`config.mk`:
```
export PLATFORM = asap7
export DESIGN_NAME = relay_bbm_driver_flat
export DESIGN_NICKNAME = d
export VERILOG_FILES = /design/src/rtl/relay_pkg.sv /design/src/rtl/relay_bbm_driver_if.sv /design/src/rtl/relay_timer.sv /design/src/rtl/relay_bbm_driver.sv /design/src/flat_wrapper.sv
export SDC_FILE = /design/constraint.sdc
export NUM_CORES = 1
export LEC_CHECK = 0
export BUFFER_PORTS_ARGS = -buffer_cell BUFx4_ASAP7_75t_R
export CORE_MARGIN = 1
export CORE_UTILIZATION = 40
export CORNER = BC
export CTS_CLUSTER_SIZE = 12
export DETAILED_ROUTE_END_ITERATION = 16
export PLACE_DENSITY = 0.69
export SLEW_MARGIN = 15
export SYNTH_ARGS = -nofsm -noshare
export SYNTH_HDL_FRONTEND = slang
export SYNTH_SLANG_ARGS = --single-unit
```
`constraint.sdc`:
```
# times in ps, capacitances in fF
create_clock -name clk_in -period 260 [get_ports clk_in]
set_input_delay 13 -clock clk_in [delete_from_list [all_inputs] [get_ports clk_in]]
set_output_delay 13 -clock clk_in [all_outputs]
set_load 0.5 [all_outputs]
```
`src/rtl/relay_pkg.sv`:
```
// Shared constants and state type for the relay break-before-make driver.
package relay_pkg;

  localparam int N_RELAYS  = 7;
  localparam int PINS      = 3;
  localparam int PATTERN_W = N_RELAYS * PINS;

  localparam logic [PINS-1:0]      OFF_CODE = 3'b111;
  localparam logic [PATTERN_W-1:0] ALL_OFF  = '1;

  typedef enum logic [2:0] {
    IDLE,
    BREAK,
    MAKE,
    HOLD,
    FAULT
  } relay_state_e;

  function automatic int max3(input int a, input int b, input int c);
    int m;
    m = (a > b) ? a : b;
    return (m > c) ? m : c;
  endfunction

endpackage

```
`src/rtl/relay_bbm_driver_if.sv`:
```
// Pattern handshake and relay drive/status bundle between sequencer and driver.
interface relay_bbm_driver_if
  import relay_pkg::*;
();
  logic [PATTERN_W-1:0] pattern_in;
  logic                 pattern_valid;
  logic                 pattern_ready;
  logic [PATTERN_W-1:0] relay_out;
  logic                 settled;
  logic                 overrun;
  logic                 fault;
  logic [15:0]          switch_count;

  modport master (
    output pattern_in, pattern_valid,
    input  pattern_ready, relay_out, settled, overrun, fault, switch_count
  );

  modport slave (
    input  pattern_in, pattern_valid,
    output pattern_ready, relay_out, settled, overrun, fault, switch_count
  );
endinterface

```
`src/rtl/relay_timer.sv`:
```
// Loadable down-counter: start loads a cycle count, done pulses in the last cycle.
module relay_timer #(
  parameter int CNT_W = 8
) (
  input  logic             clk,
  input  logic             srst,
  input  logic             clear,
  input  logic             start,
  input  logic [CNT_W-1:0] load_value,
  output logic             done
);
  logic [CNT_W-1:0] count_q, count_d;
  logic             running_q, running_d;

  always_comb begin
    count_d   = count_q;
    running_d = running_q;
    if (clear) begin
      count_d   = '0;
      running_d = 1'b0;
    end else if (start) begin
      count_d   = load_value;
      running_d = 1'b1;
    end else if (running_q) begin
      count_d   = count_q - CNT_W'(1);
      running_d = (count_q != CNT_W'(1));
    end
  end

  always_ff @(posedge clk) begin
    if (srst) begin
      count_q   <= '0;
      running_q <= 1'b0;
    end else begin
      count_q   <= count_d;
      running_q <= running_d;
    end
  end

  // done lands on the cycle before the edge that completes load_value cycles
  assign done = running_q && (count_q == CNT_W'(1));
endmodule

```
`src/rtl/relay_bbm_driver.sv`:
```
// Drives relay pins with per-relay break-before-make, settle flag and a HOLD watchdog.
module relay_bbm_driver
  import relay_pkg::*;
#(
  parameter int BREAK_CYCLES  = 100000,
  parameter int SETTLE_CYCLES = 200000,
  parameter int WDOG_CYCLES   = 5000000
) (
  input  logic               clk_in,
  input  logic               rst,
  relay_bbm_driver_if.slave  bus
);
  localparam int CNT_W = $clog2(max3(BREAK_CYCLES, SETTLE_CYCLES, WDOG_CYCLES) + 1);
  localparam logic [CNT_W-1:0] BREAK_LOAD  = CNT_W'(BREAK_CYCLES);
  localparam logic [CNT_W-1:0] SETTLE_LOAD = CNT_W'(SETTLE_CYCLES);
  localparam logic [CNT_W-1:0] WDOG_LOAD   = CNT_W'(WDOG_CYCLES);

  relay_state_e         state_q, state_d;
  logic [PATTERN_W-1:0] relay_out_q, relay_out_d;
  logic [PATTERN_W-1:0] pending_q, pending_d;
  logic                 settled_q, settled_d;
  logic                 ready_q, ready_d;
  logic                 overrun_q, overrun_d;
  logic                 fault_q, fault_d;
  logic [15:0]          switch_count_q, switch_count_d;

  logic                 accept;
  logic [N_RELAYS-1:0]  change_mask;
  logic [PATTERN_W-1:0] break_image;
  logic                 phase_start, phase_done;
  logic [CNT_W-1:0]     phase_load;
  logic                 wdog_start, wdog_clear, wdog_done;

  assign accept = bus.pattern_valid && ready_q;

  // Changed relays go off during the break; untouched relays keep their code.
  for (genvar gi = 0; gi < N_RELAYS; gi++) begin : g_grp
    assign change_mask[gi] = bus.pattern_in[gi*PINS +: PINS] != relay_out_q[gi*PINS +: PINS];
    assign break_image[gi*PINS +: PINS] =
      change_mask[gi] ? OFF_CODE : relay_out_q[gi*PINS +: PINS];
  end

  always_comb begin
    state_d        = state_q;
    relay_out_d    = relay_out_q;
    pending_d      = pending_q;
    settled_d      = settled_q;
    fault_d        = fault_q;
    switch_count_d = switch_count_q;
    overrun_d      = bus.pattern_valid && !ready_q;
    phase_start    = 1'b0;
    phase_load     = BREAK_LOAD;
    wdog_start     = 1'b0;
    wdog_clear     = 1'b0;

    case (state_q)
      IDLE, HOLD, FAULT: begin
        if (accept) begin
          pending_d = bus.pattern_in;
          fault_d   = 1'b0;
          if (change_mask != '0) begin
            state_d        = BREAK;
            relay_out_d    = break_image;
            settled_d      = 1'b0;
            switch_count_d = switch_count_q + 16'd1;
            phase_start    = 1'b1;
            phase_load     = BREAK_LOAD;
            wdog_clear     = 1'b1;
          end else begin
            state_d    = HOLD;
            settled_d  = 1'b1;
            wdog_start = 1'b1;
          end
        end else if (state_q == HOLD && wdog_done) begin
          state_d     = FAULT;
          relay_out_d = ALL_OFF;
          settled_d   = 1'b0;
          fault_d     = 1'b1;
        end
      end
      BREAK: begin
        if (phase_done) begin
          state_d     = MAKE;
          relay_out_d = pending_q;
          phase_start = 1'b1;
          phase_load  = SETTLE_LOAD;
        end
      end
      MAKE: begin
        if (phase_done) begin
          state_d    = HOLD;
          settled_d  = 1'b1;
          wdog_start = 1'b1;
        end
      end
      default: begin
        state_d     = IDLE;
        relay_out_d = ALL_OFF;
        settled_d   = 1'b0;
      end
    endcase

    ready_d = (state_d == IDLE) || (state_d == HOLD) || (state_d == FAULT);
  end

  always_ff @(posedge clk_in) begin
    if (rst) begin
      state_q        <= IDLE;
      relay_out_q    <= ALL_OFF;
      pending_q      <= ALL_OFF;
      settled_q      <= 1'b0;
      ready_q        <= 1'b1;
      overrun_q      <= 1'b0;
      fault_q        <= 1'b0;
      switch_count_q <= '0;
    end else begin
      state_q        <= state_d;
      relay_out_q    <= relay_out_d;
      pending_q      <= pending_d;
      settled_q      <= settled_d;
      ready_q        <= ready_d;
      overrun_q      <= overrun_d;
      fault_q        <= fault_d;
      switch_count_q <= switch_count_d;
    end
  end

  relay_timer #(.CNT_W(CNT_W)) u_phase_timer (
    .clk        (clk_in),
    .srst       (rst),
    .clear      (1'b0),
    .start      (phase_start),
    .load_value (phase_load),
    .done       (phase_done)
  );

  relay_timer #(.CNT_W(CNT_W)) u_wdog_timer (
    .clk        (clk_in),
    .srst       (rst),
    .clear      (wdog_clear),
    .start      (wdog_start),
    .load_value (WDOG_LOAD),
    .done       (wdog_done)
  );

  assign bus.relay_out     = relay_out_q;
  assign bus.settled       = settled_q;
  assign bus.pattern_ready = ready_q;
  assign bus.overrun       = overrun_q;
  assign bus.fault         = fault_q;
  assign bus.switch_count  = switch_count_q;
endmodule

```
`src/flat_wrapper.sv`:
```
// flat-port wrapper written by rule: the top's interface ports become plain ports
module relay_bbm_driver_flat import relay_pkg::*;
#(
  parameter int BREAK_CYCLES  = 100000,
  parameter int SETTLE_CYCLES = 200000,
  parameter int WDOG_CYCLES   = 5000000
)
  (clk_in, rst, bus_pattern_in, bus_pattern_valid, bus_pattern_ready, bus_relay_out, bus_settled, bus_overrun, bus_fault, bus_switch_count);
  relay_bbm_driver_if bus_i ();
  input  logic clk_in;
  input  logic rst;
  input wire logic [$bits(bus_i.pattern_in)-1:0] bus_pattern_in;
  input wire logic [$bits(bus_i.pattern_valid)-1:0] bus_pattern_valid;
  output wire logic [$bits(bus_i.pattern_ready)-1:0] bus_pattern_ready;
  output wire logic [$bits(bus_i.relay_out)-1:0] bus_relay_out;
  output wire logic [$bits(bus_i.settled)-1:0] bus_settled;
  output wire logic [$bits(bus_i.overrun)-1:0] bus_overrun;
  output wire logic [$bits(bus_i.fault)-1:0] bus_fault;
  output wire logic [$bits(bus_i.switch_count)-1:0] bus_switch_count;
  assign bus_i.pattern_in = bus_pattern_in;
  assign bus_i.pattern_valid = bus_pattern_valid;
  assign bus_pattern_ready = bus_i.pattern_ready;
  assign bus_relay_out = bus_i.relay_out;
  assign bus_settled = bus_i.settled;
  assign bus_overrun = bus_i.overrun;
  assign bus_fault = bus_i.fault;
  assign bus_switch_count = bus_i.switch_count;
  relay_bbm_driver #(.BREAK_CYCLES(BREAK_CYCLES), .SETTLE_CYCLES(SETTLE_CYCLES), .WDOG_CYCLES(WDOG_CYCLES)) u_core (.clk_in(clk_in), .rst(rst), .bus(bus_i));
endmodule
```
`asap7_excerpts/config.mk`:
```
# Some lines of asap7/config.mk
# The design's config.mk overrides what is set with ?=.
export DONT_USE_CELLS          = *x1p*_ASAP7* *xp*_ASAP7*
export DONT_USE_CELLS          += SDF* ICG*
export MIN_ROUTING_LAYER       ?= M2
export MIN_CLK_ROUTING_LAYER   ?= M4
export MAX_ROUTING_LAYER       ?= M7
```
`asap7_excerpts/tech.lef`:
```
# Some lines of asap7/lef/asap7_tech_1x_201209.lef
LAYER M2
  TYPE ROUTING ;
  DIRECTION HORIZONTAL ;
  WIDTH 0.018 ;
  PITCH 0.045 0.036 ;
END M2
LAYER M3
  TYPE ROUTING ;
  DIRECTION VERTICAL ;
  PITCH 0.036 ;
  WIDTH 0.018 ;
END M3
LAYER M4
  TYPE ROUTING ;
  DIRECTION HORIZONTAL ;
  PITCH 0.048 ;
  WIDTH 0.024 ;
END M4
LAYER M5
  TYPE ROUTING ;
  DIRECTION VERTICAL ;
  PITCH 0.048 ;
  WIDTH 0.024 ;
END M5
LAYER M6
  TYPE ROUTING ;
  DIRECTION HORIZONTAL ;
  PITCH 0.064 ;
  WIDTH 0.032 ;
END M6
LAYER M7
  TYPE ROUTING ;
  DIRECTION VERTICAL ;
  PITCH 0.064 ;
  WIDTH 0.032 ;
  TYPE ROUTING ;
  DIRECTION VERTICAL ;
END M7
# Some lines of asap7/lef/asap7sc7p5t_28_R_1x_220121a.lef
SITE asap7sc7p5t
  CLASS CORE ;
  SIZE 0.054 BY 0.270 ;
END asap7sc7p5t
```
`asap7_excerpts/setRC.tcl`:
```
# Some lines of asap7/setRC.tcl
# Resistance in kohm and capacitance in fF, per um of wire. Final timing uses extracted values instead.
set_layer_rc -layer M2 -resistance 4.62311E-02 -capacitance 1.84542E-01
set_layer_rc -layer M3 -resistance 3.63251E-02 -capacitance 1.53955E-01
set_layer_rc -layer M4 -resistance 2.03083E-02 -capacitance 1.89434E-01
set_layer_rc -layer M5 -resistance 1.93005E-02 -capacitance 1.71593E-01
set_layer_rc -layer M6 -resistance 1.18619E-02 -capacitance 1.76146E-01
set_layer_rc -layer M7 -resistance 1.25311E-02 -capacitance 1.47030E-01
set_wire_rc -signal -resistance 3.23151E-02 -capacitance 1.73323E-01
set_wire_rc -clock -resistance 5.13971E-02 -capacitance 1.44549E-01
```
`asap7_excerpts/cells.lib`:
```
/* Parts of the Liberty data used for synthesis and timing (excerpt, values as in the source). It
   holds, for a selection of cell families, the type with the most instances after synthesis of the
   first run. It also covers part of the worst setup path after synthesis of the first run. Delay
   tables are given for some arcs of that path. Of an arc's conditions, only those that set its
   delay on the path are kept. Further tables are examples, with their first few index points only.
   All files have the units and conditions of the first. Other cells, attributes and tables are
   omitted. */
/* asap7/lib/NLDM/asap7sc7p5t_INVBUF_RVT_FF_nldm_220122.lib.gz */
library (asap7sc7p5t_INVBUF_RVT_FF_nldm_211120) {
  delay_model : table_lookup;
  capacitive_load_unit (1,ff);
  leakage_power_unit : "1pW";
  time_unit : "1ps";
  voltage_unit : "1V";
  nom_temperature : 0;
  nom_voltage : 0.77;
  operating_conditions (PVT_0P77V_0C) {
    process : 1;
    temperature : 0;
    voltage : 0.77;
  }
  cell (INVx1_ASAP7_75t_R) {
    area : 0.04374;
    leakage_power () {
      value : 32.6162;
    }
    pin (Y) {
      direction : output;
      function : "!A";
    }
    pin (A) {
      direction : input;
      capacitance : 0.683716;
    }
  }
}
/* asap7/lib/NLDM/asap7sc7p5t_OA_RVT_FF_nldm_211120.lib.gz */
library (asap7sc7p5t_OA_RVT_FF_nldm_211120) {
  lu_table_template (delay_template_7x7_x1) {
    variable_1 : input_net_transition;
    variable_2 : total_output_net_capacitance;
  }
  cell (OA21x2_ASAP7_75t_R) {
    area : 0.10206;
    leakage_power () {
      value : 118.393;
    }
    pin (Y) {
      direction : output;
      function : "(A1 * B) + (A2 * B)";
      timing () {
        related_pin : "B";
        timing_sense : positive_unate;
        timing_type : combinational;
        when : "(A1 * !A2)";
        cell_rise (delay_template_7x7_x1) {
          index_1 ("5, 10, 20, 40, 80, 160, 320");
          index_2 ("1.44, 2.88, 5.76, 11.52, 23.04, 46.08, 92.16");
          values ( \
            "16.2206, 18.7715, 23.1502, 31.1067, 46.4611, 76.8978, 137.659", \
            "17.1387, 19.688, 24.067, 32.0298, 47.3849, 77.8255, 138.587", \
            "18.9316, 21.4773, 25.8598, 33.8223, 49.1643, 79.6105, 140.368", \
            "21.713, 24.3251, 28.7729, 36.8195, 52.1936, 82.6403, 143.418", \
            "25.7161, 28.3808, 32.8934, 40.9589, 56.4464, 86.9932, 147.727", \
            "31.0501, 33.8855, 38.5195, 46.6284, 62.1785, 92.6434, 153.608", \
            "37.5161, 40.666, 45.6937, 54.1401, 69.7116, 100.244, 161.192" \
          );
        }
      }
    }
    pin (A1) {
      direction : input;
      capacitance : 0.618357;
    }
    pin (A2) {
      direction : input;
      capacitance : 0.64849;
    }
    pin (B) {
      direction : input;
      capacitance : 0.636321;
    }
  }
}
/* asap7/lib/NLDM/asap7sc7p5t_SIMPLE_RVT_FF_nldm_211120.lib.gz */
library (asap7sc7p5t_SIMPLE_RVT_FF_nldm_250407) {
  lu_table_template (delay_template_7x7) {
    variable_1 : input_net_transition;
    variable_2 : total_output_net_capacitance;
  }
  cell (AND3x1_ASAP7_75t_R) {
    area : 0.08748;
    cell_leakage_power : 64.4823;
    leakage_power () {
      value : 64.4823;
    }
    pin (Y) {
      direction : output;
      function : "(A * B * C)";
    }
    pin (A) {
      direction : input;
      capacitance : 0.653322;
    }
    pin (B) {
      direction : input;
      capacitance : 0.612447;
    }
    pin (C) {
      direction : input;
      capacitance : 0.645417;
    }
  }
  cell (AND4x1_ASAP7_75t_R) {
    area : 0.10206;
    pin (Y) {
      direction : output;
      function : "(A * B * C * D)";
      timing () {
        related_pin : "D";
        timing_sense : positive_unate;
        timing_type : combinational;
        cell_rise (delay_template_7x7) {
          index_1 ("5, 10, 20, 40, 80, 160, 320");
          index_2 ("0.72, 1.44, 2.88, 5.76, 11.52, 23.04, 46.08");
          values ( \
            "21.5407, 24.4278, 29.2699, 37.665, 53.196, 83.5155, 143.911", \
            "22.1376, 25.022, 29.858, 38.2563, 53.791, 84.1086, 144.489", \
            "23.1777, 26.0617, 30.894, 39.2961, 54.8279, 85.1505, 145.556", \
            "24.6138, 27.5692, 32.4811, 40.9674, 56.5559, 86.8762, 147.269", \
            "26.7493, 29.7651, 34.758, 43.3363, 59.0565, 89.5232, 149.919", \
            "29.9204, 33.1069, 38.3001, 47.0652, 62.9146, 93.4259, 153.977", \
            "34.1975, 37.717, 43.3561, 52.6223, 68.9572, 99.7136, 160.329" \
          );
        }
      }
    }
    pin (A) {
      direction : input;
      capacitance : 0.65759;
    }
    pin (B) {
      direction : input;
      capacitance : 0.613859;
    }
    pin (C) {
      direction : input;
      capacitance : 0.612111;
    }
    pin (D) {
      direction : input;
      capacitance : 0.630056;
    }
  }
  cell (NAND2x1_ASAP7_75t_R) {
    area : 0.08748;
    cell_leakage_power : 73.0228;
    leakage_power () {
      value : 73.0228;
    }
    pin (Y) {
      direction : output;
      function : "(!A) + (!B)";
    }
    pin (A) {
      direction : input;
      capacitance : 1.07898;
    }
    pin (B) {
      direction : input;
      capacitance : 1.08055;
    }
  }
  cell (OR3x1_ASAP7_75t_R) {
    area : 0.08748;
    pin (Y) {
      direction : output;
      function : "(A) + (B) + (C)";
      timing () {
        related_pin : "C";
        timing_sense : positive_unate;
        timing_type : combinational;
        cell_rise (delay_template_7x7) {
          index_1 ("5, 10, 20, 40, 80, 160, 320");
          index_2 ("0.72, 1.44, 2.88, 5.76, 11.52, 23.04, 46.08");
          values ( \
            "10.8984, 13.0172, 16.9539, 24.597, 39.7322, 69.8969, 130.182", \
            "12.4113, 14.5187, 18.4588, 26.1108, 41.2496, 71.4242, 131.708", \
            "14.7393, 16.8763, 20.8382, 28.5118, 43.6501, 73.8288, 134.117", \
            "17.8005, 19.9272, 23.8788, 31.6035, 46.7855, 76.967, 137.253", \
            "21.6084, 23.808, 27.7813, 35.4523, 50.6587, 80.9471, 141.223", \
            "25.9716, 28.3187, 32.3584, 40.0004, 55.161, 85.4312, 145.828", \
            "30.2897, 32.9938, 37.2937, 44.9949, 60.1858, 90.4715, 150.883" \
          );
        }
      }
    }
    pin (A) {
      direction : input;
      capacitance : 0.653695;
    }
    pin (B) {
      direction : input;
      capacitance : 0.613187;
    }
    pin (C) {
      direction : input;
      capacitance : 0.646268;
    }
  }
}
/* asap7/lib/NLDM/asap7sc7p5t_SEQ_RVT_FF_nldm_220123.lib */
library (asap7sc7p5t_SEQ_RVT_FF_nldm_220123) {
  power_lut_template (passive_power_template_7x1) {
    variable_1 : input_transition_time;
  }
  cell (DFFHQNx1_ASAP7_75t_R) {
    area : 0.2916;
    leakage_power () {
      value : 150.698;
    }
    pin (QN) {
      direction : output;
      function : "IQN";
    }
    pin (CLK) {
      direction : input;
      capacitance : 0.52201;
      internal_power () {
        when : "(!D * !QN)";
        fall_power (passive_power_template_7x1) {
          index_1 ("5, 10");
          values ( \
            "0.729938, 0.724046" \
          );
        }
      }
    }
    pin (D) {
      direction : input;
      capacitance : 0.62135;
    }
    ff (IQN,IQNN) {
      clocked_on : "CLK";
      next_state : "!D";
    }
  }
}
```
## Yosys cells after proc, flatten, opt, wreduce, memory -nomap -nowiden

Index checks and enable logic that the tools add are counted.

| storage, ports and cells | value |
|---|---|
| bits in registers | 113 |
| word-level logic and storage cells | 122 |
| output and inout port bits | 41 |

| operators by class | value |
|---|---|
| equal/unequal tests | 28 |
| $add $sub $neg | 3 |
| reductions and logical operators | 28 |
| bitwise operators | 2 |
| muxes and demuxes | 42 |

Operators with widths:

| cell | count |
|---|---|
| $mux 23 | 5 |
| $mux 21 | 4 |
| $pmux 21 s3 | 1 |
| $eq 23x1->1 const B | 2 |
| $ne 23x1->1 const B | 2 |
| $sub 23x1->23 const B | 2 |
| $reduce_and 5->1 | 7 |
| $mux 3 | 11 |
| $ne 3x3->1 const B | 8 |
| $ne 3x3->1 | 7 |
| $mux 18 | 1 |
| $add 16x1->16 const B | 1 |
| $mux 1 | 15 |
| $eq 3x2->1 const B | 3 |
| $pmux 3 s3 | 1 |
| $reduce_bool 7->1 | 1 |
| $eq 3x3->1 const B | 2 |
| $logic_not 3->1 | 2 |
| $reduce_and 3->1 | 2 |
| $reduce_bool 2->1 | 3 |
| $reduce_or 3->1 | 2 |
| $logic_and 1x1->1 | 5 |
| $ne 2x1->1 const B | 2 |
| $pmux 1 s2 | 2 |
| other kinds (9) | 12 |

## Longest topological paths before layout

Gate-level depths: netlist of the first run.

| depth | value |
|---|---|
| depth after elaboration | 9 |
| depth in mapped cells | 9 |
| depth with buffers taken out | 7 |

## Hierarchy

From an unflattened synthesis of the first run, not the netlist that was laid out.

| unflattened totals | value |
|---|---|
| cell total of the unflattened synthesis | 750 |
| area total of the unflattened synthesis | 94.916 um^2 |

Modules (own cells, without submodules):

| module | instances | cells an instance | area each (um^2) | sequential area each (um^2) |
|---|---|---|---|---|
| relay_bbm_driver | 1 | 412 | 51.088 | 18.954 |
| relay_timer | 2 | 169 | 21.914 | 6.998 |

## Worst setup path after synthesis of the first run

OpenSTA, ideal clock, no wires.

| timing | value |
|---|---|
| path kind | register -> register |
| start point | reg u_core.u_phase_timer.count_q[8] |
| end point | reg u_core.relay_out_q[3], in the netlist u_core.bus.relay_out[3] |
| cell stages (with the launch flop) | 9 |
| path buffers | 1 |
| data arrival time | 235.5 ps |
| setup time | 15.0 ps |
| setup slack | 9.4 ps |
| clock period less this slack | 250.6 ps |
| data required time | 245.0 ps |
| cell sequence | DFFHQNx1 AND4x1 AND5x1 AND4x2 OA22x2 BUFx6f AND4x1 OR3x1 OA21x2 |

| between the ends | value |
|---|---|
| longest elaborated chain between the ends | 4 |

Ends and longest elaborated chain:

| item | line | RTL |
|---|---|---|
| start: declaration | relay_timer.sv:12 | `logic [CNT_W-1:0] count_q, count_d;` |
| start signal: assignment | relay_timer.sv:35 | `count_q <= count_d;` |
| $eq 23x1->1 | relay_timer.sv:41 | `assign done = running_q && (count_q == CNT_W'(1));` |
| $logic_and 1x1->1 | relay_timer.sv:41 |  |
| $ne 2x1->1 (no source line) | -- |  |
| $reduce_and 5->1 (no source line) | -- |  |
| end signal: assignment | relay_bbm_driver.sv:118 | `relay_out_q <= relay_out_d;` |
| end: declaration | relay_bbm_driver.sv:19 | `logic [PATTERN_W-1:0] relay_out_q, relay_out_d;` |

No other way between the ends.
A chain may end at the register's enable or synchronous reset.

## Worst setup path after layout of the first run

| timing | value |
|---|---|
| start point | reg u_core.u_phase_timer.count_q[3] |
| end point | reg u_core.relay_out_q[3], in the netlist u_core.bus.relay_out[3] |

Same word-level chain as after synthesis.

## Cells and area after synthesis of the first run, for the excerpt's cell types

Cells by type:

| cell type | count | area (um^2) |
|---|---|---|
| DFFHQNx1 | 113 | 32.951 |
| NAND2x1 | 70 | 6.124 |
| OA21x2 | 64 | 6.532 |
| INVx1 | 55 | 2.406 |
| AND3x1 | 46 | 4.024 |
| OR3x1 | 31 | 2.712 |
| AND4x1 | 27 | 2.756 |
| other types (22) | 246 | 27.075 |
| all cells | 652 | 84.579 |

## Cell delays on the worst setup path before layout of the first run

OpenSTA, ideal clock, no wires.

| start of the path | value |
|---|---|
| path kind | register -> register |
| launch clock arrival | 0.0 ps |

Arcs:

| cell type | timing arc | edges | slew at the input (ps) | load (fF) | cell delay (ps) | arrival at the output (ps) |
|---|---|---|---|---|---|---|
| DFFHQNx1 | CLK to QN | rise to rise | 0.0 | 4.76 | 46.9 | 46.9 |
| AND4x1 | A to Y | rise to rise | 36.4 | 2.22 | 31.5 | 78.4 |
| AND5x1 | D to Y | rise to rise | 19.7 | 1.19 | 32.3 | 110.8 |
| AND4x2 | D to Y | rise to rise | 15.2 | 4.82 | 34.3 | 145.1 |
| OA22x2 | A2 to Y | rise to rise | 22.5 | 1.33 | 20.7 | 165.8 |
| BUFx6f | A to Y | rise to rise | 8.6 | 6.00 | 14.1 | 179.9 |
| AND4x1 | D to Y | rise to rise | 9.4 | 1.90 | 26.5 | 206.4 |
| OR3x1 | C to Y | rise to rise | 18.1 | 0.64 | 14.1 | 220.5 |
| OA21x2 | B to Y | rise to rise | 6.7 | 0.62 | 15.1 | 235.5 |

| end of the path | value |
|---|---|
| data arrival time | 235.5 ps |
| data required time | 245.0 ps |
| setup slack | 9.4 ps |

==> flow_summary.yaml, run 1 <==
final_layout:
  layout.cell_area.non_filler_um2: 104
  fillCellCount: 1002
  number_of_antenna_repair_diodes: 0
  layout-area-overhead-vs-synth_pct: 22.5
  final_nets: 808
  layout_cell_share_with_drive_strength_beyond_1_pct: 44.7
synthesis:
  postSynthAreaPerCell_um2: 0.130
  asyncSetResetFlopFracSynth_pct: 0
  syn_nets: 676
  synth-seq-area-share_pct: 39.0
  yosysWarningCount: 1
  synth_ff_type: "DFFHQNx1_ASAP7_75t_R"
  syn-cell-area_um2: 84.6
  flip_flop_and_latch_count_after_synthesis: 113
  synth_top_cells_by_count: "DFFHQNx1_ASAP7_75t_R (113), NAND2x1_ASAP7_75t_R (70), OA21x2_ASAP7_75t_R (64)"
  synthDominantCellAreaShare_pct: 39.0
  syn_inst: 652
  synth_area_leader_cell: "DFFHQNx1_ASAP7_75t_R"
  netlist_top_cells_area: "DFFHQNx1_ASAP7_75t_R (39%), OA21x2_ASAP7_75t_R (7.7%), NAND2x1_ASAP7_75t_R (7.2%)"
  most_frequent_cell_after_synthesis: "DFFHQNx1_ASAP7_75t_R"
  netlist-cell-type-count: 29
global_route:
  grt_use_m4_pct: 2.38
  grt_first_pass_wirelength_mm: 2.73
  m3_usage_pct: 15.5
  gr-max-usage-layer: "M2"
  total_congestion_overflow_after_global_routing: 0
  grt_max_degree: 55
  grt_use_m2_pct: 16.3
  global_routing_usage_summed_across_all_routing_layers_pct: 7.51
  via_count_of_the_first_global_routing_pass: 5915
drt:
  antenna_violating_nets_post_route: 0
  detailroute.via_count: 6156
  detail_route.vias_per_cell: 6.82
  drt_pass1_iterations: 3
  initial_drc_count: 65
  wire_per_inst_um: 1.84
  finalWirelength_mm: 1.66
  remaining_drc_errors: 0
critical_path:
  worst_ep_required_time_ps: 315
  setup_slack_reg_to_reg_ps: 11
  cpMaxStageDelayCell: "DFFHQNx1_ASAP7_75t_R"
  reg2reg_from: "u_core.u_phase_timer.count_q[3]"
  regToRegEndpoint: "u_core.bus.relay_out[3]"
  crit_end_element: "flip-flop"
  ff2ff_path_depth: 7
  critPathMaxStageDelay_ps: 45
  critical_path_arrival_ps: 303
  timing.critical_path.fanout_max: 9
  worst_setup_path_start_kind: "flip-flop"
  worst-path-buf-inv: 0
  path_cells: "AND5x1 -> AND2x2 -> AND4x2 -> OA22x2 -> AND3x1 -> NAND2x1 -> OA21x2"
  path_delay_family: "simple AND/OR/NAND/NOR gates"
  crit_type: "reg -> reg"
timing:
  hold_violations_final: 0
  fmax_mhz: 4020
  max_slew.worst_pin.slew_ps: 115
  grt_setup_unrepaired: "false"
  timing_max_transition_violations_final: 0
  finClkSkew_ps: 5.29
  finalWorstPathRequiredPeriod_ps: 249
  setup_viol: 0
  totalNegativeSetupSlack_ps: 0
  layout_worst_path_cycle_share_pct: 95.6
  maxSlewHeadroom_pct: 63.9
floorplan:
  die_height_um: 16.5
  dieArea_um2: 274
  effective_utilization_at_floorplan_pct: 40.8
  core.rowCount: 53
  ioPinCount: 65
  die_width_um: 16.5
  core-area_um2: 207
placement:
  placed_cell_areas_um2: 94.9
  dpl_wire_length_mm: 1.18
  number_of_port_buffers: 64
  gp_routability_congestion: 0.562
run_status:
  run_status: "finished clean"
worst_hold_path:
  worst_hold_path_type: "in -> reg"
  worst_hold_path.num_cells: 4
  worstHoldStart: "rst"
  worst_hold_path_ep: "u_core.bus.relay_out[0]"
run:
  max_cap_violations: 0
cts:
  insertion_delay_ps: 63
  buffers_from_clock_root_to_sink_at_most: 2
  cts_tree: "done"
  post-cts-setup-buffers: 0
  numCtsBuffers: 17
  clock-sinks: 113
  clk_root_buffer_cell: "BUFx4_ASAP7_75t_R"
  worst_setup_hold_path_clk_slew_ps: 11
  h_tree_lvls: 4
power:
  power-per-cell-area_nw_per_um2: 18800
  total_leakage_power_nw: 76.0
  worst_ir_drop_vdd_mv: 4.75
==> cells by family (layout without fill, tap and decap cells) <==
family,count (synthesis),in the layout,share of synthesized area (%)
XOR/XNOR,53,53,10.1
buffers and inverters,83,227,5.36
AO/OA/AOI/OAI,123,123,15.3
flip-flops,113,113,39.0
AND/OR/NAND/NOR,280,280,30.3
==> final cells by class <==
cell class	count	area [um^2]	area share, %
Multi-Input combinational cell	456	47.1	45.5
Sequential cell	113	33.0	31.8
Timing Repair Buffer	141	12.7	12.2
Clock buffer	25	4.93	4.76
Tap cell	106	3.09	2.98
Inverter	55	2.41	2.32
Clock inverter	6	0.467	0.450
==> worst register-to-register path: cells and delay by family (launching register included) <==
kind / cells / stage delay [ps]
and+or+nand+nor: 5 / 151
AOI/OAI and AO/OA: 2 / 47
DFF: 1 / 45
==> worst max-delay path by stage <==
stage          depth (start not counted)  slack [ps]                           to                       startpoint
3_5_place_dp                           7          13  u_core.bus.switch_count[14]       u_core.bus.switch_count[4]
6_report                               7          11      u_core.bus.relay_out[3]  u_core.u_phase_timer.count_q[3]
2_1_floorplan                          8           9      u_core.bus.relay_out[3]  u_core.u_phase_timer.count_q[8]
5_1_grt                                7           6      u_core.bus.relay_out[3]  u_core.u_wdog_timer.count_q[13]
3_3_place_gp                           7          13  u_core.bus.switch_count[14]       u_core.bus.switch_count[4]
4_1_cts                                7          13      u_core.bus.relay_out[3]  u_core.u_wdog_timer.count_q[13]
==> power breakdown <==
| part | internal (mW) | total [mW] | switching (mW) |
|---|---|---|---|
| combinational | 0.200 | 0.396 | 0.197 |
| clock | 0.536 | 0.825 | 0.289 |
| sequential | 0.706 | 0.731 | 0.0250 |
| total | 1.44 | 1.95 | 0.511 |
==> metal layers <==
layer  wire length [um]  share of wire [%]  vias up
M4                  121                7.3       57
M1                    -                  -     2468
M5                   44                2.6        0
M2                  639                 38     3301
M7                    0                  0        -
M6                    0                  0        0
M3                  855                 51      330
==> state kept, by name, indices dropped and copies added, names as in the netlist <==
name and cells:
u_core.u_phase_timer.count_q 23, u_core.bus.overrun 1, u_core.bus.switch_count 16, u_core.pending_q 21, u_core.bus.fault 1, u_core.state_q 3, u_core.u_wdog_timer.count_q 23, u_core.u_phase_timer.running_q 1
u_core.bus.pattern_ready 1, u_core.u_wdog_timer.running_q 1, u_core.bus.relay_out 21, u_core.bus.settled 1
==> timing repair <==
action / 4_1_cts / 5_1_grt
hold buffers: 45 / 0
endpoints found under the hold margin: 23 / 0
gates resized for setup: 0 / 0
==> layout by cell type (no fill, tap or decap) <==
master                  n
AND3x1_ASAP7_75t_R     46
INVx3_ASAP7_75t_R       5
OA21x2_ASAP7_75t_R     64
OA22x2_ASAP7_75t_R      1
BUFx3_ASAP7_75t_R      31
DFFHQNx1_ASAP7_75t_R  113
NAND2x1_ASAP7_75t_R    70
OR3x1_ASAP7_75t_R      31
AND4x2_ASAP7_75t_R      2
BUFx2_ASAP7_75t_R      46
OR5x1_ASAP7_75t_R       3
AND4x1_ASAP7_75t_R     27
XNOR2x2_ASAP7_75t_R    22
AND5x1_ASAP7_75t_R      7
OA211x2_ASAP7_75t_R     5
AOI21x1_ASAP7_75t_R    22
OR2x2_ASAP7_75t_R      22
AOI211x1_ASAP7_75t_R    1
BUFx6f_ASAP7_75t_R      1
AND2x2_ASAP7_75t_R     37
AO32x1_ASAP7_75t_R      3
OR4x1_ASAP7_75t_R       9
OR3x2_ASAP7_75t_R       1
BUFx24_ASAP7_75t_R      1
BUFx10_ASAP7_75t_R     16
XOR2x2_ASAP7_75t_R     30
XNOR2x1_ASAP7_75t_R     1
INVx1_ASAP7_75t_R      55
NOR2x1_ASAP7_75t_R     22
INVx5_ASAP7_75t_R       1
BUFx4_ASAP7_75t_R      65
NAND3x1_ASAP7_75t_R     3
BUFx4f_ASAP7_75t_R      3
OAI21x1_ASAP7_75t_R     9
AO21x1_ASAP7_75t_R     18
BUFx12_ASAP7_75t_R      3
==> metrics by stage <==
| stage | setup slack (ps) | utilization [%] | power, mW | hold WS, ps | std cells |
|---|---|---|---|---|---|
| detailed placement | 12.5 | 45.8 | 1.13 | 33.1 | 826 |
| floorplan | 9.40 | - | 1.06 | 13.0 | 652 |
| global route | 5.80 | 50.0 | 2.00 | 2.41 | 902 |
| CTS | 13.2 | 50.0 | 1.96 | 3.11 | 902 |
| global placement | 13.2 | 45.8 | 1.13 | 33.2 | 826 |
| finish | 11.4 | 50.0 | 1.95 | 2.91 | 902 |
(Power assumes the default switching activity.)
==> inputs of run 2 (changes only) <==
==> constraint.sdc (replaced) <==
# times in ps, capacitances in fF
create_clock -name clk_in -period 260 [get_ports clk_in]
set_input_delay 52 -clock clk_in [delete_from_list [all_inputs] [get_ports clk_in]]
set_output_delay 52 -clock clk_in [all_outputs]
set_load 0.5 [all_outputs]
==> flow_summary.yaml, run 2 (same netlist as run 1, synthesis figures left out) <==
timing:
  setup_viol: 0
  final.hold.worst_slack_ps: 9.13
  timing_max_transition_violations_final: 0
  layout_worst_path_cycle_share_pct: 95.5
  hold_violations_final: 0
  fmax_mhz: 4030
  finClkSkew_ps: 3.86
  max_slew.worst_pin.slew_ps: 121
  finalWorstPathRequiredPeriod_ps: 248
  grt_setup_unrepaired: "false"
  maxSlewHeadroom_pct: 62.3
critical_path:
  crit_type: "reg -> reg"
  timing.critical_path.fanout_max: 9
  path_cells: "AND4x1 -> AND5x1 -> AND4x2 -> OA22x2 -> AND3x1 -> NAND2x1 -> OA21x2"
  worst_ep_required_time_ps: 316
  crit_end_element: "flip-flop"
  critPathMaxStageDelay_ps: 45
  cpMaxStageDelayCell: "DFFHQNx1_ASAP7_75t_R"
  critical_path_arrival_ps: 305
  worst_setup_path_start_kind: "flip-flop"
floorplan:
  core.rowCount: 53
  core-area_um2: 207
  die_height_um: 16.5
  dieArea_um2: 274
  ioPinCount: 65
  effective_utilization_at_floorplan_pct: 40.8
  die_width_um: 16.5
power:
  power_switching_mw: 0.511
  share_comb_of_total_power_pct: 19.7
  switching_share_pct: 25.5
  fin_total_pwr_mw: 2.01
  power-per-cell-area_nw_per_um2: 19700
  share_clk_of_total_power_pct: 43.9
  share_seq_of_total_power_pct: 36.4
  total_leakage_power_nw: 75.7
  internal_power_mw: 1.50
  worst_ir_drop_vdd_mv: 5.19
global_route:
  gr-max-usage-layer: "M2"
  m3_usage_pct: 14.4
  grt_use_m2_pct: 16.5
  grt_use_m4_pct: 2.28
  grt_max_degree: 55
  total_congestion_overflow_after_global_routing: 0
  via_count_of_the_first_global_routing_pass: 5709
  grt_first_pass_wirelength_mm: 2.66
  global_routing_usage_summed_across_all_routing_layers_pct: 7.23
drt:
  initial_drc_count: 133
  drt_pass1_iterations: 3
  antenna_violating_nets_post_route: 0
  detail_route.vias_per_cell: 6.80
  finalWirelength_mm: 1.59
  detailroute.via_count: 5895
  wire_per_inst_um: 1.83
  remaining_drc_errors: 0
placement:
  gp_routability_congestion: 0.566
  dpl_wire_length_mm: 1.16
  number_of_port_buffers: 64
run:
  max_cap_violations: 0
cts:
  insertion_delay_ps: 62
  clk_root_buffer_cell: "BUFx4_ASAP7_75t_R"
  worst_setup_hold_path_clk_slew_ps: 10
  post_cts_hold_buffer_count: 0
  clock-sinks: 113
  numCtsBuffers: 17
  buffers_from_clock_root_to_sink_at_most: 2
  h_tree_lvls: 4
  cts_tree: "done"
  post-cts-setup-buffers: 0
  post_cts_resize_count: 0
final_layout:
  number_of_antenna_repair_diodes: 0
  fillCellCount: 970
  layout_cell_share_with_drive_strength_beyond_1_pct: 42.2
  final_util_pct: 49.1
  mostFrequentLayoutCell: "DFFHQNx1_ASAP7_75t_R"
  final_nets: 773
  largest_registers: "u_core.u_phase_timer.count_q (23), u_core.u_wdog_timer.count_q (23)"
  most-common-layout-cells: "DFFHQNx1_ASAP7_75t_R (113), NAND2x1_ASAP7_75t_R (70), BUFx4_ASAP7_75t_R (65)"
  layout-area-overhead-vs-synth_pct: 20.3
worst_hold_path:
  worst_hold_path_type: "in -> reg"
run_status:
  run_status: "finished clean"
[run 2: worst max-delay path: cells and delay by family (launching register included)]
kind	cells	cell delay [ps]
simple gates	5	148
compound gates	2	48
flops	1	45
[run 2: final timing paths]
| path | from | depth (start not counted) | end | slack [ps] |
|---|---|---|---|---|
| setup reg to reg | u_core.u_phase_timer.count_q[13] | 7 | u_core.bus.relay_out[17] | 12 |
| hold reg to reg | u_core.bus.pattern_ready | 1 | u_core.bus.overrun | 35 |
| setup / recovery | u_core.u_phase_timer.count_q[13] | 7 | u_core.bus.relay_out[17] | 12 |
| hold / removal | bus_pattern_valid | 2 | u_core.bus.overrun | 9 |
[run 2: layout make-up]
class                   instances  area (um^2)  area share [%]
inverters                      55         2.41            2.36
well taps                     106         3.09            3.04
multi-input cells             456         47.1            46.3
repair buffers                106         10.4            10.3
flip-flops and latches        113         33.0            32.4
clock buffers                  27         5.44            5.34
clock inverters                 4        0.350           0.344
[run 2: power by group through the flow]
stage	registers [mW]	logic, mW	clock network (mW)
3_5_place_dp	0.751	0.393	0
6_report	0.731	0.395	0.881
2_1_floorplan	0.754	0.311	0
5_1_grt	0.733	0.412	0.911
3_3_place_gp	0.751	0.389	0
4_1_cts	0.731	0.394	0.888
[run 2: metal layers]
| layer | vias up | wire length, um |
|---|---|---|
| M1 | 2398 | - |
| M2 | 3171 | 666 |
| M3 | 263 | 783 |
| M4 | 63 | 99 |
| M5 | 0 | 41 |
| M6 | 0 | 0 |
| M7 | - | 0 |
[run 2: through the flow]
| step | instance area (um^2) | std cells | setup WS, ps | TNS (ps) |
|---|---|---|---|---|
| floorplan | 84.6 | 652 | 9.40 | 0 |
| global placement | 96.0 | 836 | 0.536 | 0 |
| detailed placement | 96.0 | 836 | -1.79 | -16.5 |
| CTS | 102 | 867 | 13.5 | 0 |
| global route | 102 | 867 | 5.80 | 0 |
| finish | 102 | 867 | 11.8 | 0 |
==> inputs of run 3 (changes only) <==
--- a/config.mk
+++ b/config.mk
@@ -5,13 +5,15 @@
 export SDC_FILE = /design/constraint.sdc
 export NUM_CORES = 1
 export LEC_CHECK = 0
-export BUFFER_PORTS_ARGS = -buffer_cell BUFx4_ASAP7_75t_R
 export CORE_MARGIN = 1
 export CORE_UTILIZATION = 40
 export CORNER = BC
 export CTS_CLUSTER_SIZE = 12
 export DETAILED_ROUTE_END_ITERATION = 16
-export PLACE_DENSITY = 0.69
+export DONT_BUFFER_PORTS = 1
+export GPL_ROUTABILITY_DRIVEN = 0
+export PLACE_DENSITY = 0.66
+export SKIP_LAST_GASP = 1
 export SLEW_MARGIN = 15
 export SYNTH_ARGS = -nofsm -noshare
 export SYNTH_HDL_FRONTEND = slang
==> flow_summary.yaml, run 3 (same netlist as run 1, synthesis figures left out) <==
critical_path:
  setup_slack_reg_to_reg_ps: 8
  regToRegEndpoint: "u_core.bus.relay_out[3]"
  worst_ep_required_time_ps: 316
  critPathMaxStageDelay_ps: 46
  timing.critical_path.fanout_max: 9
  ff2ff_path_depth: 7
  crit_type: "reg -> reg"
  timing.critical_path.from: "u_core.u_phase_timer.count_q[18]"
  cpMostUsedCell: "AND3x1_ASAP7_75t_R"
  cpMaxStageDelayCell: "DFFHQNx1_ASAP7_75t_R"
  path_cells: "AND4x1 -> AND3x1 -> AND4x2 -> OA22x2 -> AND3x1 -> NAND2x1 -> OA21x2"
  reg2reg_from: "u_core.u_phase_timer.count_q[18]"
  worst_setup_path_start_kind: "flip-flop"
  critical_path_arrival_ps: 308
  crit_end_element: "flip-flop"
run:
  max_cap_violations: 0
global_route:
  grt_first_pass_wirelength_mm: 2.63
  grt_max_degree: 35
  global_routing_usage_summed_across_all_routing_layers_pct: 7.29
  total_congestion_overflow_after_global_routing: 0
  via_count_of_the_first_global_routing_pass: 5438
floorplan:
  die_height_um: 16.5
  dieArea_um2: 274
  effective_utilization_at_floorplan_pct: 40.8
  ioPinCount: 65
  core.rowCount: 53
  die_width_um: 16.5
  core-area_um2: 207
power:
  power-per-cell-area_nw_per_um2: 21900
  total_leakage_power_nw: 68.4
  worst_ir_drop_vdd_mv: 6.36
timing:
  timing_max_transition_violations_final: 0
  finClkSkew_ps: 4.19
  fmax_mhz: 3970
  final_critical_path_setup_slack_ps: 8.01
  hold_violations_final: 0
  setup_viol: 0
  layout_worst_path_cycle_share_pct: 96.9
  grt_setup_unrepaired: "false"
  maxSlewHeadroom_pct: 62.7
  finalWorstPathRequiredPeriod_ps: 252
  totalNegativeSetupSlack_ps: 0
  max_slew.worst_pin.slew_ps: 119
cts:
  cts_tree: "done"
  worst_setup_hold_path_clk_slew_ps: 13
  h_tree_lvls: 4
  clk_root_buffer_cell: "BUFx4_ASAP7_75t_R"
  numCtsBuffers: 17
  post-cts-setup-buffers: 0
  buffers_from_clock_root_to_sink_at_most: 2
  clock-sinks: 113
  insertion_delay_ps: 62
final_layout:
  mostFrequentLayoutCell: "DFFHQNx1_ASAP7_75t_R"
  final_util_pct: 46.3
  most-common-layout-cells: "DFFHQNx1_ASAP7_75t_R (113), NAND2x1_ASAP7_75t_R (70), OA21x2_ASAP7_75t_R (64)"
  largest_registers: "u_core.u_phase_timer.count_q (23), u_core.u_wdog_timer.count_q (23)"
  layout_cell_share_with_drive_strength_beyond_1_pct: 36.9
  finish.cell_count_without_fillers: 803
  final_nets: 708
  number_of_antenna_repair_diodes: 0
  layout-area-overhead-vs-synth_pct: 13.5
drt:
  m3_length_um: 787
  initial_drc_count: 103
  remaining_drc_errors: 0
  drt_pass1_iterations: 3
  wl_m2_um: 625
  wire_per_inst_um: 2.02
  antenna_violating_nets_post_route: 0
  wl_m4_um: 155
  detail_route.vias_per_cell: 7.09
  finalWirelength_mm: 1.63
  detailroute.via_count: 5697
run_status:
  run_status: "finished clean"
worst_hold_path:
  worst_hold_path_ep: "u_core.pending_q[6]"
  worstHoldStart: "bus_pattern_in[6]"
  worst_hold_path.num_cells: 2
  worst_hold_path_type: "in -> reg"
placement:
  placement.setup.worst_slack_ps: 11.3
  dpl_wire_length_mm: 1.18
  place.detailed.instances: 767
  number_of_port_buffers: 0
run 3: cell count changes in the layout (fill, tap and decap cells not counted), sizes merged:
cell  previous run  this run
INV             59        60
BUF            133        68
run 3: timing repair:
item	CTS	global route
endpoints found under the hold margin	35	0
hold buffers	4	0
gates resized for setup	0	0
run 3: critical path: cells and delay by family, from the launching register on:
kind            cells  cell delay (ps)
flops               1               46
simple gates        5              150
compound gates      2               46
run 3: cell type report:
class / instances / area (um^2)
flip-flops and latches: 113 / 33.0
well taps: 106 / 3.09
clock buffers: 27 / 6.24
repair buffers: 41 / 3.70
clock inverters: 5 / 0.481
fillers: 966 / 111
multi-input cells: 456 / 47.1
inverters: 55 / 2.41
run 3: how the worst max path moves through the flow:
| stage | cells after the start | slack (ps) | endpoint |
|---|---|---|---|
| floorplan | 8 | 9 | u_core.bus.relay_out[3] |
| global placement | 7 | 13 | u_core.bus.switch_count[14] |
| detailed placement | 8 | 11 | u_core.bus.switch_count[3] |
| CTS | 7 | 12 | u_core.bus.relay_out[3] |
| global route | 7 | 3 | u_core.bus.relay_out[11] |
| finish | 7 | 8 | u_core.bus.relay_out[3] |
run 3: routing by layer:
metal  part of all wire [%]  global-route usage, %
M2                       38                   15.3
M3                       48                   14.6
M4                      9.5                   3.40
M5                      3.4                   2.33
M6                        0                      0
M7                        0                      0
run 3: power by group:
| part | switching, mW | internal [mW] | leakage [nW] | total [mW] |
|---|---|---|---|---|
| registers | 0.0248 | 0.706 | 17.0 | 0.731 |
| logic | 0.187 | 0.175 | 45.0 | 0.362 |
| clock network | 0.309 | 0.697 | 6.45 | 1.01 |
run 3: stage by stage:
step | power [mW] | hold slack [ps] | cell area, um^2
after CTS | 2.11 | 5.86 | 96.0
after global routing | 2.15 | 3.76 | 96.0
after detailed placement | 1.10 | 38.0 | 89.0
after floorplan | 1.06 | 35.2 | 84.6
after global placement | 1.10 | 38.2 | 89.0
final | 2.10 | 6.69 | 96.0
